`src/rtl/vc_fifo_pkg.sv`:
```
// Shared constants, width helper and per-VC status type for the virtual-channel FIFO bank.
package vc_fifo_pkg;

    localparam int DEF_DATA_W = 10;
    localparam int DEF_NUM_VC = 4;
    localparam int DEF_DEPTH  = 8;

    // Never returns 0, so a 2-entry space still gets a 1-bit select.
    function automatic int safe_clog2(input int n);
        return (n <= 2) ? 1 : $clog2(n);
    endfunction

    typedef struct packed {
        logic full;
        logic empty;
        logic almost_full;
        logic almost_empty;
    } vc_status_t;

endpackage

```
`src/rtl/vc_fifo_ram.sv`:
```
// Simple dual-port RAM shared by all VCs: synchronous write, registered read, no reset.
module vc_fifo_ram #(
    parameter int DATA_W = 10,
    parameter int ADDR_W = 5,
    parameter int DEPTH  = 32
) (
    input  logic              clk,
    input  logic              wr_en,
    input  logic [ADDR_W-1:0] wr_addr,
    input  logic [DATA_W-1:0] wr_data,
    input  logic              rd_en,
    input  logic [ADDR_W-1:0] rd_addr,
    output logic [DATA_W-1:0] rd_data
);

    logic [DATA_W-1:0] mem [DEPTH];

    // Read and write in one process: a same-address access returns the old word.
    always_ff @(posedge clk) begin
        if (wr_en) begin
            mem[wr_addr] <= wr_data;
        end
        if (rd_en) begin
            rd_data <= mem[rd_addr];
        end
    end

endmodule

```
`src/rtl/vc_fifo_bank.sv`:
```
// NUM_VC independent FIFOs carved out of one shared RAM, with per-VC pointers,
// occupancy counters, status/threshold flags and sticky error bits.
module vc_fifo_bank
    import vc_fifo_pkg::*;
#(
    parameter int DATA_W = DEF_DATA_W,
    parameter int NUM_VC = DEF_NUM_VC,
    parameter int DEPTH  = DEF_DEPTH,
    parameter int VC_W   = safe_clog2(NUM_VC),
    parameter int ADDR_W = safe_clog2(DEPTH),
    parameter int CNT_W  = ADDR_W + 1
) (
    input  logic              clk,
    input  logic              reset_L,
    input  logic              push,
    input  logic [VC_W-1:0]   push_vc,
    input  logic [DATA_W-1:0] data_in,
    input  logic              pop,
    input  logic [VC_W-1:0]   pop_vc,
    input  logic [CNT_W-1:0]  af_thresh,
    input  logic [CNT_W-1:0]  ae_thresh,
    output logic [DATA_W-1:0] data_out,
    output logic              valid_out,
    output logic [NUM_VC-1:0] full,
    output logic [NUM_VC-1:0] empty,
    output logic [NUM_VC-1:0] almost_full,
    output logic [NUM_VC-1:0] almost_empty,
    output logic [NUM_VC-1:0] overflow_err,
    output logic [NUM_VC-1:0] underflow_err
);

    localparam int RAM_AW    = VC_W + ADDR_W;
    localparam int RAM_DEPTH = NUM_VC * DEPTH;

    logic [ADDR_W-1:0] wr_ptr_reg [NUM_VC];
    logic [ADDR_W-1:0] rd_ptr_reg [NUM_VC];
    logic [CNT_W-1:0]  count_reg  [NUM_VC];
    vc_status_t        status     [NUM_VC];

    logic [NUM_VC-1:0] push_hit;
    logic [NUM_VC-1:0] pop_hit;
    logic [NUM_VC-1:0] push_acc;
    logic [NUM_VC-1:0] pop_acc;
    logic [NUM_VC-1:0] overflow_reg;
    logic [NUM_VC-1:0] underflow_reg;
    logic              valid_reg;
    logic              loaded_reg;

    logic              push_vc_ok;
    logic              pop_vc_ok;
    logic [ADDR_W-1:0] wr_ptr_sel;
    logic [ADDR_W-1:0] rd_ptr_sel;
    logic [DATA_W-1:0] ram_q;

    // Only a non-power-of-two bank can see VC selects past the last channel.
    generate
        if ((1 << VC_W) == NUM_VC) begin : g_vc_pow2
            assign push_vc_ok = 1'b1;
            assign pop_vc_ok  = 1'b1;
        end else begin : g_vc_npow2
            localparam logic [VC_W:0] NUM_VC_X = NUM_VC[VC_W:0];
            assign push_vc_ok = ({1'b0, push_vc} < NUM_VC_X);
            assign pop_vc_ok  = ({1'b0, pop_vc} < NUM_VC_X);
        end
    endgenerate

    generate
        for (genvar gi = 0; gi < NUM_VC; gi++) begin : g_vc
            assign push_hit[gi] = push && push_vc_ok && (push_vc == VC_W'(gi));
            assign pop_hit[gi]  = pop  && pop_vc_ok  && (pop_vc  == VC_W'(gi));

            assign status[gi] = '{
                full:         (count_reg[gi] == CNT_W'(DEPTH)),
                empty:        (count_reg[gi] == '0),
                almost_full:  (count_reg[gi] >= af_thresh),
                almost_empty: (count_reg[gi] <= ae_thresh)
            };

            // A full VC still takes a push when the same cycle pops it;
            // an empty VC never pops, even with a same-cycle push.
            assign pop_acc[gi]  = pop_hit[gi] && !status[gi].empty;
            assign push_acc[gi] = push_hit[gi] && (!status[gi].full || pop_acc[gi]);

            always_ff @(posedge clk or negedge reset_L) begin
                if (!reset_L) begin
                    wr_ptr_reg[gi] <= '0;
                    rd_ptr_reg[gi] <= '0;
                    count_reg[gi]  <= '0;
                end else begin
                    if (push_acc[gi]) begin
                        wr_ptr_reg[gi] <= wr_ptr_reg[gi] + 1'b1;
                    end
                    if (pop_acc[gi]) begin
                        rd_ptr_reg[gi] <= rd_ptr_reg[gi] + 1'b1;
                    end
                    case ({push_acc[gi], pop_acc[gi]})
                        2'b10:   count_reg[gi] <= count_reg[gi] + 1'b1;
                        2'b01:   count_reg[gi] <= count_reg[gi] - 1'b1;
                        default: count_reg[gi] <= count_reg[gi];
                    endcase
                end
            end

            assign full[gi]         = status[gi].full;
            assign empty[gi]        = status[gi].empty;
            assign almost_full[gi]  = status[gi].almost_full;
            assign almost_empty[gi] = status[gi].almost_empty;
        end
    endgenerate

    always_comb begin
        wr_ptr_sel = '0;
        rd_ptr_sel = '0;
        for (int i = 0; i < NUM_VC; i++) begin
            if (push_hit[i]) begin
                wr_ptr_sel = wr_ptr_reg[i];
            end
            if (pop_hit[i]) begin
                rd_ptr_sel = rd_ptr_reg[i];
            end
        end
    end

    vc_fifo_ram #(
        .DATA_W (DATA_W),
        .ADDR_W (RAM_AW),
        .DEPTH  (RAM_DEPTH)
    ) u_ram (
        .clk     (clk),
        .wr_en   (|push_acc),
        .wr_addr ({push_vc, wr_ptr_sel}),
        .wr_data (data_in),
        .rd_en   (|pop_acc),
        .rd_addr ({pop_vc, rd_ptr_sel}),
        .rd_data (ram_q)
    );

    always_ff @(posedge clk or negedge reset_L) begin
        if (!reset_L) begin
            valid_reg     <= 1'b0;
            loaded_reg    <= 1'b0;
            overflow_reg  <= '0;
            underflow_reg <= '0;
        end else begin
            valid_reg     <= |pop_acc;
            if (|pop_acc) begin
                loaded_reg <= 1'b1;
            end
            overflow_reg  <= overflow_reg  | (push_hit & ~push_acc);
            underflow_reg <= underflow_reg | (pop_hit  & ~pop_acc);
        end
    end

    // The RAM output has no reset, so it is masked until a pop after reset loads it.
    assign data_out      = loaded_reg ? ram_q : '0;
    assign valid_out     = valid_reg;
    assign overflow_err  = overflow_reg;
    assign underflow_err = underflow_reg;

endmodule

```
`config.mk`:
```
export PLATFORM = ihp-sg13g2
export DESIGN_NAME = vc_fifo_bank
export DESIGN_NICKNAME = d
export VERILOG_FILES = /design/src/rtl/vc_fifo_pkg.sv /design/src/rtl/vc_fifo_ram.sv /design/src/rtl/vc_fifo_bank.sv
export SDC_FILE = /design/constraint.sdc
export NUM_CORES = 1
export LEC_CHECK = 0
export BUFFER_PORTS_ARGS = -buffer_cell sg13g2_buf_4
export CORE_ASPECT_RATIO = 0.6
export CORE_MARGIN = 20
export CORE_UTILIZATION = 50
export DETAILED_ROUTE_END_ITERATION = 16
export GPL_TIMING_DRIVEN = 0
export HOLD_SLACK_MARGIN = 0.03
export PLACE_DENSITY = 0.66
export SLEW_MARGIN = 15
export SYNTH_ARGS = -nofsm -noshare
export SYNTH_HDL_FRONTEND = slang
export SYNTH_SLANG_ARGS = --single-unit
```
`constraint.sdc`:
```
create_clock -name clk -period 2.8 [get_ports clk]
set_input_delay 0.56 -clock clk [delete_from_list [all_inputs] [get_ports clk]]
set_output_delay 0.56 -clock clk [all_outputs]
set_load 0.01 [all_outputs]
```
==> results of run 1 <==
==> routing by layer <==
layer | vias to the layer above | wire length, um | track usage (%)
Metal5 | - | 414 | 0.201
Metal4 | 8 | 1430 | 0.0849
Metal3 | 214 | 45900 | 23.0
Metal2 | 6120 | 34900 | 21.7
Metal1 | 6646 | - | -
==> Yosys cell counts (all sizes together) (5+ instances only) <==
cell type  instances  area [um2]
buf              187        2620
dfrbpq           380       18600
nand3b             7        88.9
a22oi             22         239
inv               31         176
nand2             81         657
nor4              28         381
a21oi             51         484
xor2              12         174
o21ai             70         635
and3               5        63.5
nor2              89         657
mux2             407        7380
and2              33         312
xnor2             16         232
nor2b              8        83.5
mux4              26         991
a21o               5        63.5
a221oi            36         523
nand3             16         145
nor3              30         345
nand2b            27         256
==> cell type report <==
| class | instances | area [um2] |
|---|---|---|
| Timing Repair Buffer | 161 | 1450 |
| Clock buffer | 57 | 2590 |
| Sequential cell | 380 | 18600 |
| Tie cell | 330 | 2400 |
| Multi-Input combinational cell | 978 | 13800 |
| Inverter | 31 | 176 |
| Clock inverter | 1 | 10.9 |
| Fill cell | 3365 | 26900 |
| Buffer | 187 | 2620 |
==> per-stage QoR <==
step           hold WS [ns]  instance area [um2]  power (mW)
6_report              0.289                41700        18.9
2_1_floorplan         0.266                37600        12.8
3_5_place_dp          0.280                39100        14.2
5_1_grt               0.296                41700        19.5
3_3_place_gp          0.275                38200        14.0
4_1_cts               0.288                41700        18.8
==> what timing repair did <==
item,4_1_cts,5_1_grt
setup buffers,0,0
resized for setup,0,5
endpoints found under the setup margin,0,9
==> how the worst min path moves through the flow <==
stage	startpoint	to
final	overflow_err[0]$_DFF_PN0_	overflow_err[0]$_DFF_PN0_
after detailed placement	overflow_err[1]$_DFF_PN0_	overflow_err[1]$_DFF_PN0_
after global placement	overflow_err[2]$_DFF_PN0_	overflow_err[2]$_DFF_PN0_
after floorplan	wr_ptr_reg[6]$_DFFE_PN0P_	wr_ptr_reg[6]$_DFFE_PN0P_
after CTS	underflow_err[3]$_DFF_PN0_	underflow_err[3]$_DFF_PN0_
after global routing	overflow_err[0]$_DFF_PN0_	overflow_err[0]$_DFF_PN0_
==> where the power goes <==
group / internal, mW / switching (mW)
Sequential: 9.53 / 0.554
Combinational: 2.16 / 2.00
Clock: 2.96 / 1.65
Total: 14.7 / 4.20
==> cells by family after synthesis <==
family	after synthesis
AO/OA/AOI/OAI	184
other	1
XOR/XNOR	28
multiplexers	433
AND/OR/NAND/NOR	333
buffers and inverters	218
flip-flops	380
==> reports/metrics.yaml, run 1 <==
status:
  status: "completed"
setup_path:
  cp.depth: 13
  worstSetupEndpointType: "flip-flop"
  worstSetupPathType: "in2reg"
  cpMaxStageDelayCell: "a221oi_1"
  slowest_delay_ns: 0.51
  cp_cell_sequence: "buf_8, buf_8, buf_1, mux2_1, a22oi_1, buf_4, buf_1, buf_1, buf_1, a221oi_1, a221oi_1, nor4_1, a21oi_1"
  reg2regPathDepth: 13
  cpMostUsedCell: "buf_1"
  r2r-start: "rd_ptr_reg[0]$_DFFE_PN0P_"
  worstSetupStartpoint: "pop_vc[0]"
  worstSetupStartpointType: "input pin"
  r2r_setup_slack_ns: 0.19
  crit_end: "u_ram.rd_data[8]$_DFFE_PP_"
  cp_num_buf_inv: 7
  cp.arrival_ns: 2.86
  cp_top_family: "buffers and inverters"
  cp.required_ns: 2.95
  r2r_end: "u_ram.rd_data[0]$_DFFE_PP_"
  cp_max_fo: 8
route:
  drt_pass1_iterations: 5
  drt_wl_total_um: 82600
  drtIter0Drc: 625
  via_per_inst: 6.11
  routedWlPerCell_um: 38.9
  drt.antenna.violating_nets: 0
  drc: 0
  vias: 13000
sta:
  relSlewSlack_pct: 75.8
  final.min_clock_period_ns: 2.71
  max_freq_mhz: 369
  slew_viol_final: 0
  drv_fanout: 0
  tightestPinTransition_ns: 0.607
  rsz0062_at_grt: "no"
  fin_worst_skew_ns: 0.00722
  hold_viol: 0
  finalSetupTns_ns: 0
  fin_crit_sh_pct: 96.8
  timing.final.ws_setup_ns: 0.0896
  finalSetupViolCount: 0
pwr:
  powerDensity_nw_per_um2: 452
  vdd_ir_drop_max_v: 0.00598
  p_leak_nw: 1980
layout:
  nets: 2152
  antenna_cells: 0
  layout.cells.non_filler: 2125
  syn_to_final_growth_pct: 18.3
  fin_util_pct: 60.8
  mostFrequentLayoutCell: "mux2_1"
  drive_above_1_share_pct: 12.0
  largest_reg_flops: 320
  layout_common_cells: "mux2_1 (407), dfrbpq_1 (380), tiehi (330)"
synthesis:
  ys_ff_latch: 380
  yosys_most_used_dff: "dfrbpq_1"
  synth_compound_area_share_pct: 5.52
  post_synth_xor_area_fraction_pct: 1.15
  yosys.area_share.simple_pct: 8.77
  synth_comb_area_leader: "multiplexers"
  yosys_warnings: 1
  syn-instance-count: 1577
  muxShareOfSynthArea_pct: 23.8
  syn_area_um2: 35200
  syn_area_per_cell_um2: 22.3
  ys_seq_area_share_pct: 52.8
  ys_types: 41
cts:
  ctsHoldBuffers: 0
  cts_max_level: 3
  cts.clk_slew.worst_paths_ns: 0.03
  numCtsBuffers: 57
  cts_root_buffer: "buf_16"
  clock_path_buffers: 3
  clk_latency_ns: 0.28
  cts_tree: "built"
  cts.sinks: 380
global_routing:
  grt_max_degree: 9
  grt_usage_pct: 11.3
  antenna_found_initial: 0
  grt_pass1_wl_um: 118000
  grt-ovfl-total: 0
  grt_pass1_vias: 14200
floorplan:
  dieArea_um2: 94000
  die_h_um: 246
  num_rows: 53
  coreArea_um2: 68600
  initial_core_util_pct: 51.4
  taps: 0
  io_pins: 61
  die_x_um: 383
place:
  dp.final_hpwl_um: 66100
  place.port_buffers: 38
  gp_congestion: 0.475
  dp_slack_ns: -0.308
  dp_cells: 2067
job:
  drv_cap: 0
min_path:
  hold_depth: 1
  hold_path_class: "reg2reg"
Note: power is estimated with default switching activity, not from simulation.
==> inputs of run 2 (changes only) <==
Settings changed: REMOVE_ABC_BUFFERS from default to 1.
==> reports/metrics.yaml, run 2 (synthesis results as in run 1) <==
status:
  status: "completed"
layout:
  layout_common_cells: "mux2_1 (407), dfrbpq_1 (380), tiehi (330)"
  largest_reg_flops: 320  # unchanged
  syn_to_final_growth_pct: 13.7
  n_fill_cell: 3373  # +0.24%
  nets: 2059  # -4.3%
  fin_util_pct: 58.5  # -2.3 points
  layout.cells.non_filler: 2032  # -4.4%
  drive_above_1_share_pct: 10.6  # -1.5 points
  antenna_cells: 0  # unchanged
  mostFrequentLayoutCell: "mux2_1"
setup_path:
  worstSetupEndpointType: "flip-flop"
  cpMostUsedCell: "buf_1"
  cp.required_ns: 2.95  # about the same
  cp_top_family: "compound AO/OA/AOI/OAI gates"
  cp_max_fo: 8  # unchanged
  cp_cell_sequence: "buf_4, buf_1, mux4_1, and2_1, buf_1, buf_1, a21oi_2, a221oi_1, a221oi_1, nor4_1, a21oi_1"
  cpMaxStageDelayCell: "a221oi_1"
  cp.arrival_ns: 2.88  # +0.02 ns
  worstSetupStartpointType: "input pin"
  cp_num_buf_inv: 4  # -3
  worstSetupPathType: "in2reg"
  slowest_delay_ns: 0.53  # +0.02 ns
cts:
  cts_max_level: 3  # unchanged
  numCtsBuffers: 57  # unchanged
  cts.sinks: 380  # unchanged
  clk_latency_ns: 0.29  # about the same
  cts_root_buffer: "buf_16"
  clock_path_buffers: 3  # unchanged
  cts_tree: "built"
  cts.clk_slew.worst_paths_ns: 0.02  # about the same
floorplan:
  dieArea_um2: 94000  # unchanged
  initial_core_util_pct: 51.4  # unchanged
  io_pins: 61  # unchanged
  die_x_um: 383  # unchanged
  die_h_um: 246  # unchanged
  taps: 0  # unchanged
  coreArea_um2: 68600  # unchanged
  num_rows: 53  # unchanged
sta:
  final.min_clock_period_ns: 2.72  # +0.0139 ns
  tightestPinTransition_ns: 0.601  # -0.00620 ns
  hold_viol: 0  # unchanged
  finalSetupTns_ns: 0  # unchanged
  relSlewSlack_pct: 76.0  # +0.25 points
  slew_viol_final: 0  # unchanged
  fin_worst_skew_ns: 0.0144  # +0.00717 ns
  rsz0062_at_grt: "no"
  fin_crit_sh_pct: 97.3  # +0.50 points
  finalSetupViolCount: 0  # unchanged
  max_freq_mhz: 367  # -0.51%
  drv_fanout: 0  # unchanged
route:
  drtIter0Drc: 580  # -7.2%
  drc: 0  # unchanged
  drt_wl_total_um: 74000  # -10%
  via_per_inst: 6.16  # +0.86%
  routedWlPerCell_um: 36.4  # -6.3%
  vias: 12500  # -3.6%
  drt.antenna.violating_nets: 0  # unchanged
  drt_pass1_iterations: 4  # -1
global_routing:
  grt_pass1_wl_um: 109000  # -8.2%
  grt_usage_pct: 10.2  # -1.2 points
  antenna_found_initial: 0  # unchanged
  grt-ovfl-total: 0  # unchanged
  grt_pass1_vias: 13800  # -2.9%
  grt_max_degree: 9  # unchanged
pwr:
  p_leak_nw: 2060  # +4.0%
  p_total_mw: 18.4  # -2.4%
  powerDensity_nw_per_um2: 459  # +1.5%
  vdd_ir_drop_max_v: 0.00628  # +5.0%
place:
  place.port_buffers: 60  # +58%
  dp.final_hpwl_um: 57800  # -13%
  gp_congestion: 0.473  # -0.40%
  dp_cells: 1956  # -5.4%
job:
  drv_cap: 0  # unchanged
min_path:
  hold_path_class: "reg2reg"
## run 2: changes by cell type in the layout (fill, tap and decap cells not counted), sizes merged
cell / previous run / this run
buf: 405 / 312
## run 2: worst register-to-register path, stage delays in order, from the launching register on
cell	delay [ns]
dfrbpq_1	0.26
mux4_1	0.28
and2_1	0.11
buf_1	0.15
buf_4	0.19
buf_4	0.18
buf_4	0.19
mux2_1	0.14
nand2_1	0.06
a221oi_1	0.43
nor4_2	0.15
a21oi_1	0.11
## run 2: worst paths after layout
path                                           start                         end  slack (ns)  cells past startpoint
min in group asynchronous                    reset_L   rd_ptr_reg[4]$_DFFE_PN0P_        0.62                      2
setup / recovery                           pop_vc[1]  u_ram.rd_data[3]$_DFFE_PP_        0.08                     11
hold reg to reg            overflow_err[2]$_DFF_PN0_   overflow_err[2]$_DFF_PN0_        0.29                      1
hold / removal             overflow_err[2]$_DFF_PN0_   overflow_err[2]$_DFF_PN0_        0.29                      1
max in group asynchronous                    reset_L   rd_ptr_reg[3]$_DFFE_PN0P_        1.83                      3
setup reg to reg           rd_ptr_reg[0]$_DFFE_PN0P_  u_ram.rd_data[7]$_DFFE_PP_        0.43                     11
## run 2: metrics by stage
stage / hold slack [ns] / area, um2 / setup slack (ns)
after floorplan: 0.266 / 35000 / -0.509
after global placement: 0.275 / 35900 / -2.86
after detailed placement: 0.279 / 37200 / -1.00
after CTS: 0.287 / 40000 / 0.0163
after global routing: 0.300 / 40100 / 0.0141
final: 0.286 / 40100 / 0.0757
## run 2: layout make-up
| class | count | area, um2 | share of cell area (%) |
|---|---|---|---|
| flip-flops and latches | 380 | 18600 | 46.5 |
| multi-input cells | 978 | 13900 | 34.7 |
| clock buffers | 57 | 2590 | 6.45 |
| repair buffers | 255 | 2400 | 5.98 |
| tie cells | 330 | 2400 | 5.98 |
| inverters | 31 | 176 | 0.439 |
| clock inverters | 1 | 10.9 | 0.0272 |
## run 2: power breakdown
| group | switching, mW | internal, mW | total (mW) |
|---|---|---|---|
| Clock | 1.64 | 2.96 | 4.61 |
| Sequential | 0.637 | 9.53 | 10.2 |
| Combinational | 1.70 | 1.92 | 3.62 |
## run 2: repair_timing
action                     in CTS  in global routing
setup endpoints to repair     218                 79
pin swaps                       3                  7
resized for setup              21                 12
hold buffers                    0                  0
hold endpoints to repair        0                  0
setup buffers                  14                  6
## run 2: routing by layer
metal   up-vias  wire length, um  GRT usage [%]
Metal1     6448                -              -
Metal2     5914            34700           21.5
Metal3      162            38400           19.2
Metal4        2              891         0.0581
Metal5        -               17              0
==> inputs of run 3 (changes only) <==
Settings changed: CORE_MARGIN 20 to 35, RECOVER_POWER from default to 100.
==> reports/metrics.yaml, run 3 (synthesis results as in run 1) <==
setup_path:
  cp.required_ns: 2.95  # about the same
  cpMaxStageDelayCell: "nor4_1"
  cp_cell_sequence: "buf_4, buf_1, buf_4, and2_1, buf_2, a22oi_1, o21ai_1, buf_1, a221oi_1, nor4_1, nor4_2, a21oi_1"
  worstSetupEndpointType: "flip-flop"
  slowest_delay_ns: 0.53  # about the same
  worstSetupPathType: "in2reg"
  r2r_setup_slack_ns: 0.27  # -0.16 ns
  worstSetupStartpointType: "input pin"
  cp_max_fo: 8  # unchanged
  cp.arrival_ns: 2.90  # +0.02 ns
layout:
  mostFrequentLayoutCell: "mux2_1"
  syn_to_final_growth_pct: 12.8
  drive_above_1_share_pct: 7.48  # -3.1 points
  layout.cells.non_filler: 2031  # -0.049%
  layout_common_cells: "mux2_1 (407), dfrbpq_1 (380), tiehi (330)"
  antenna_cells: 0  # unchanged
  nets: 2058  # -0.049%
  final_area_um2: 39800  # -0.79%
  largest_reg_flops: 320  # unchanged
route:
  drt.antenna.violating_nets: 0  # unchanged
  drt_wl_total_um: 75000  # +1.3%
  via_per_inst: 6.21  # +0.79%
  drtIter0Drc: 640  # +10%
  vias: 12600  # +0.74%
  drt_pass1_iterations: 4  # unchanged
  drc: 0  # unchanged
  routedWlPerCell_um: 36.9  # +1.3%
sta:
  relSlewSlack_pct: 75.6  # -0.42 points
  hold-worst-slack_ns: 0.277  # -0.00852 ns
  hold_viol: 0  # unchanged
  drv_fanout: 0  # unchanged
  fin_worst_skew_ns: 0.0109  # -0.00344 ns
  fin_crit_sh_pct: 98.0  # +0.72 points
  final.min_clock_period_ns: 2.74  # +0.0202 ns
  rsz0062_at_grt: "no"
  tightestPinTransition_ns: 0.611  # +0.0106 ns
  max_freq_mhz: 364  # -0.73%
  slew_viol_final: 0  # unchanged
  timing.final.ws_setup_ns: 0.0555  # -0.0202 ns
  finalSetupViolCount: 0  # unchanged
global_routing:
  grt_usage_pct: 8.40  # -1.8 points
  antenna_found_initial: 0  # unchanged
  grt_pass1_wl_um: 109000  # +0.54%
  grt_max_degree: 9  # unchanged
  grt_pass1_vias: 13700  # -1.0%
  grt-ovfl-total: 0  # unchanged
place:
  dp_slack_ns: -0.741  # +0.261 ns
  dp.final_hpwl_um: 58800  # +1.7%
  place.port_buffers: 60  # unchanged
  dp_cells: 1957  # +0.051%
  gp_congestion: 0.462  # -2.4%
  place_area_um2: 37200  # about the same
cts:
  cts_max_level: 3  # unchanged
  cts_root_buffer: "buf_16"
  cts.sinks: 380  # unchanged
  cts.clk_slew.worst_paths_ns: 0.03  # about the same
  cts_tree: "built"
  numCtsBuffers: 57  # unchanged
  ctsHoldBuffers: 0  # unchanged
  clk_latency_ns: 0.29  # about the same
  clock_path_buffers: 3  # unchanged
status:
  status: "completed"
floorplan:
  coreArea_um2: 68600  # unchanged
  initial_core_util_pct: 51.4  # unchanged
  die_h_um: 276  # +12%
  die_x_um: 413  # +7.8%
  io_pins: 61  # unchanged
  num_rows: 53  # unchanged
  dieArea_um2: 114000  # +21%
  taps: 0  # unchanged
pwr:
  p_total_mw: 18.3  # -0.58%
  p_leak_nw: 2070  # +0.49%
  vdd_ir_drop_max_v: 0.0204  # +220%
  powerDensity_nw_per_um2: 460  # +0.21%
job:
  drv_cap: 0  # unchanged
min_path:
  hold_path_class: "reg2reg"
==> run 3: cell types whose count changed in the layout (fill, tap and decap cells not counted), sizes merged <==
cell,delta
buf,-9
dlygate4sd2,+8
==> run 3: path summary, 6_finish.rpt <==
path / start / depth (start not counted) / end
setup / recovery: pop_vc[0] / 12 / u_ram.rd_data[5]$_DFFE_PP_
hold / removal: overflow_err[2]$_DFF_PN0_ / 1 / overflow_err[2]$_DFF_PN0_
setup reg to reg: count_reg[0]$_DFFE_PN0P_ / 11 / u_ram.mem[13][2]$_DFFE_PP_
hold reg to reg: overflow_err[2]$_DFF_PN0_ / 1 / overflow_err[2]$_DFF_PN0_
max in group asynchronous: reset_L / 3 / count_reg[9]$_DFFE_PN0P_
min in group asynchronous: reset_L / 2 / rd_ptr_reg[4]$_DFFE_PN0P_
==> run 3: through the flow <==
stage	setup TNS (ns)	util, %
after floorplan	-5.06	-
after global placement	-43.18	52.3
after CTS	0	58.3
after global routing	0	58.0
final	0	58.0
after detailed placement	-181.60	54.2
==> run 3: cell type report <==
| cell class | count | area [um2] |
|---|---|---|
| Timing Repair Buffer | 254 | 2290 |
| Tie cell | 330 | 2400 |
| Sequential cell | 380 | 18600 |
| Multi-Input combinational cell | 978 | 13700 |
| Inverter | 31 | 176 |
| Fill cell | 3416 | 28800 |
| Clock inverter | 1 | 10.9 |
| Clock buffer | 57 | 2590 |
==> run 3: worst max-delay path, delay by kind of cell <==
kind            cells  cell delay (ns)
compound gates      4             0.63
simple gates        3             0.85
buf+inv             5             0.86
==> run 3: what timing repair did <==
item,in CTS,in global routing
setup endpoints to repair,297,264
endpoints found under the hold margin,0,0
pin swaps,5,3
resized for setup,26,9
setup buffers,13,4
==> run 3: report_power, final <==
part / internal (mW) / switching (mW)
registers: 9.53 / 0.627
clock network: 2.96 / 1.63
logic: 1.84 / 1.69
total: 14.3 / 3.95
==> run 3: metal layers <==
| layer | global-route usage [%] | vias to the layer above | wire length [um] |
|---|---|---|---|
| Metal5 | 0.0296 | - | 75 |
| Metal4 | 0.0254 | 3 | 1320 |
| Metal3 | 15.9 | 200 | 38200 |
| Metal2 | 17.8 | 5974 | 35300 |
| Metal1 | - | 6442 | - |
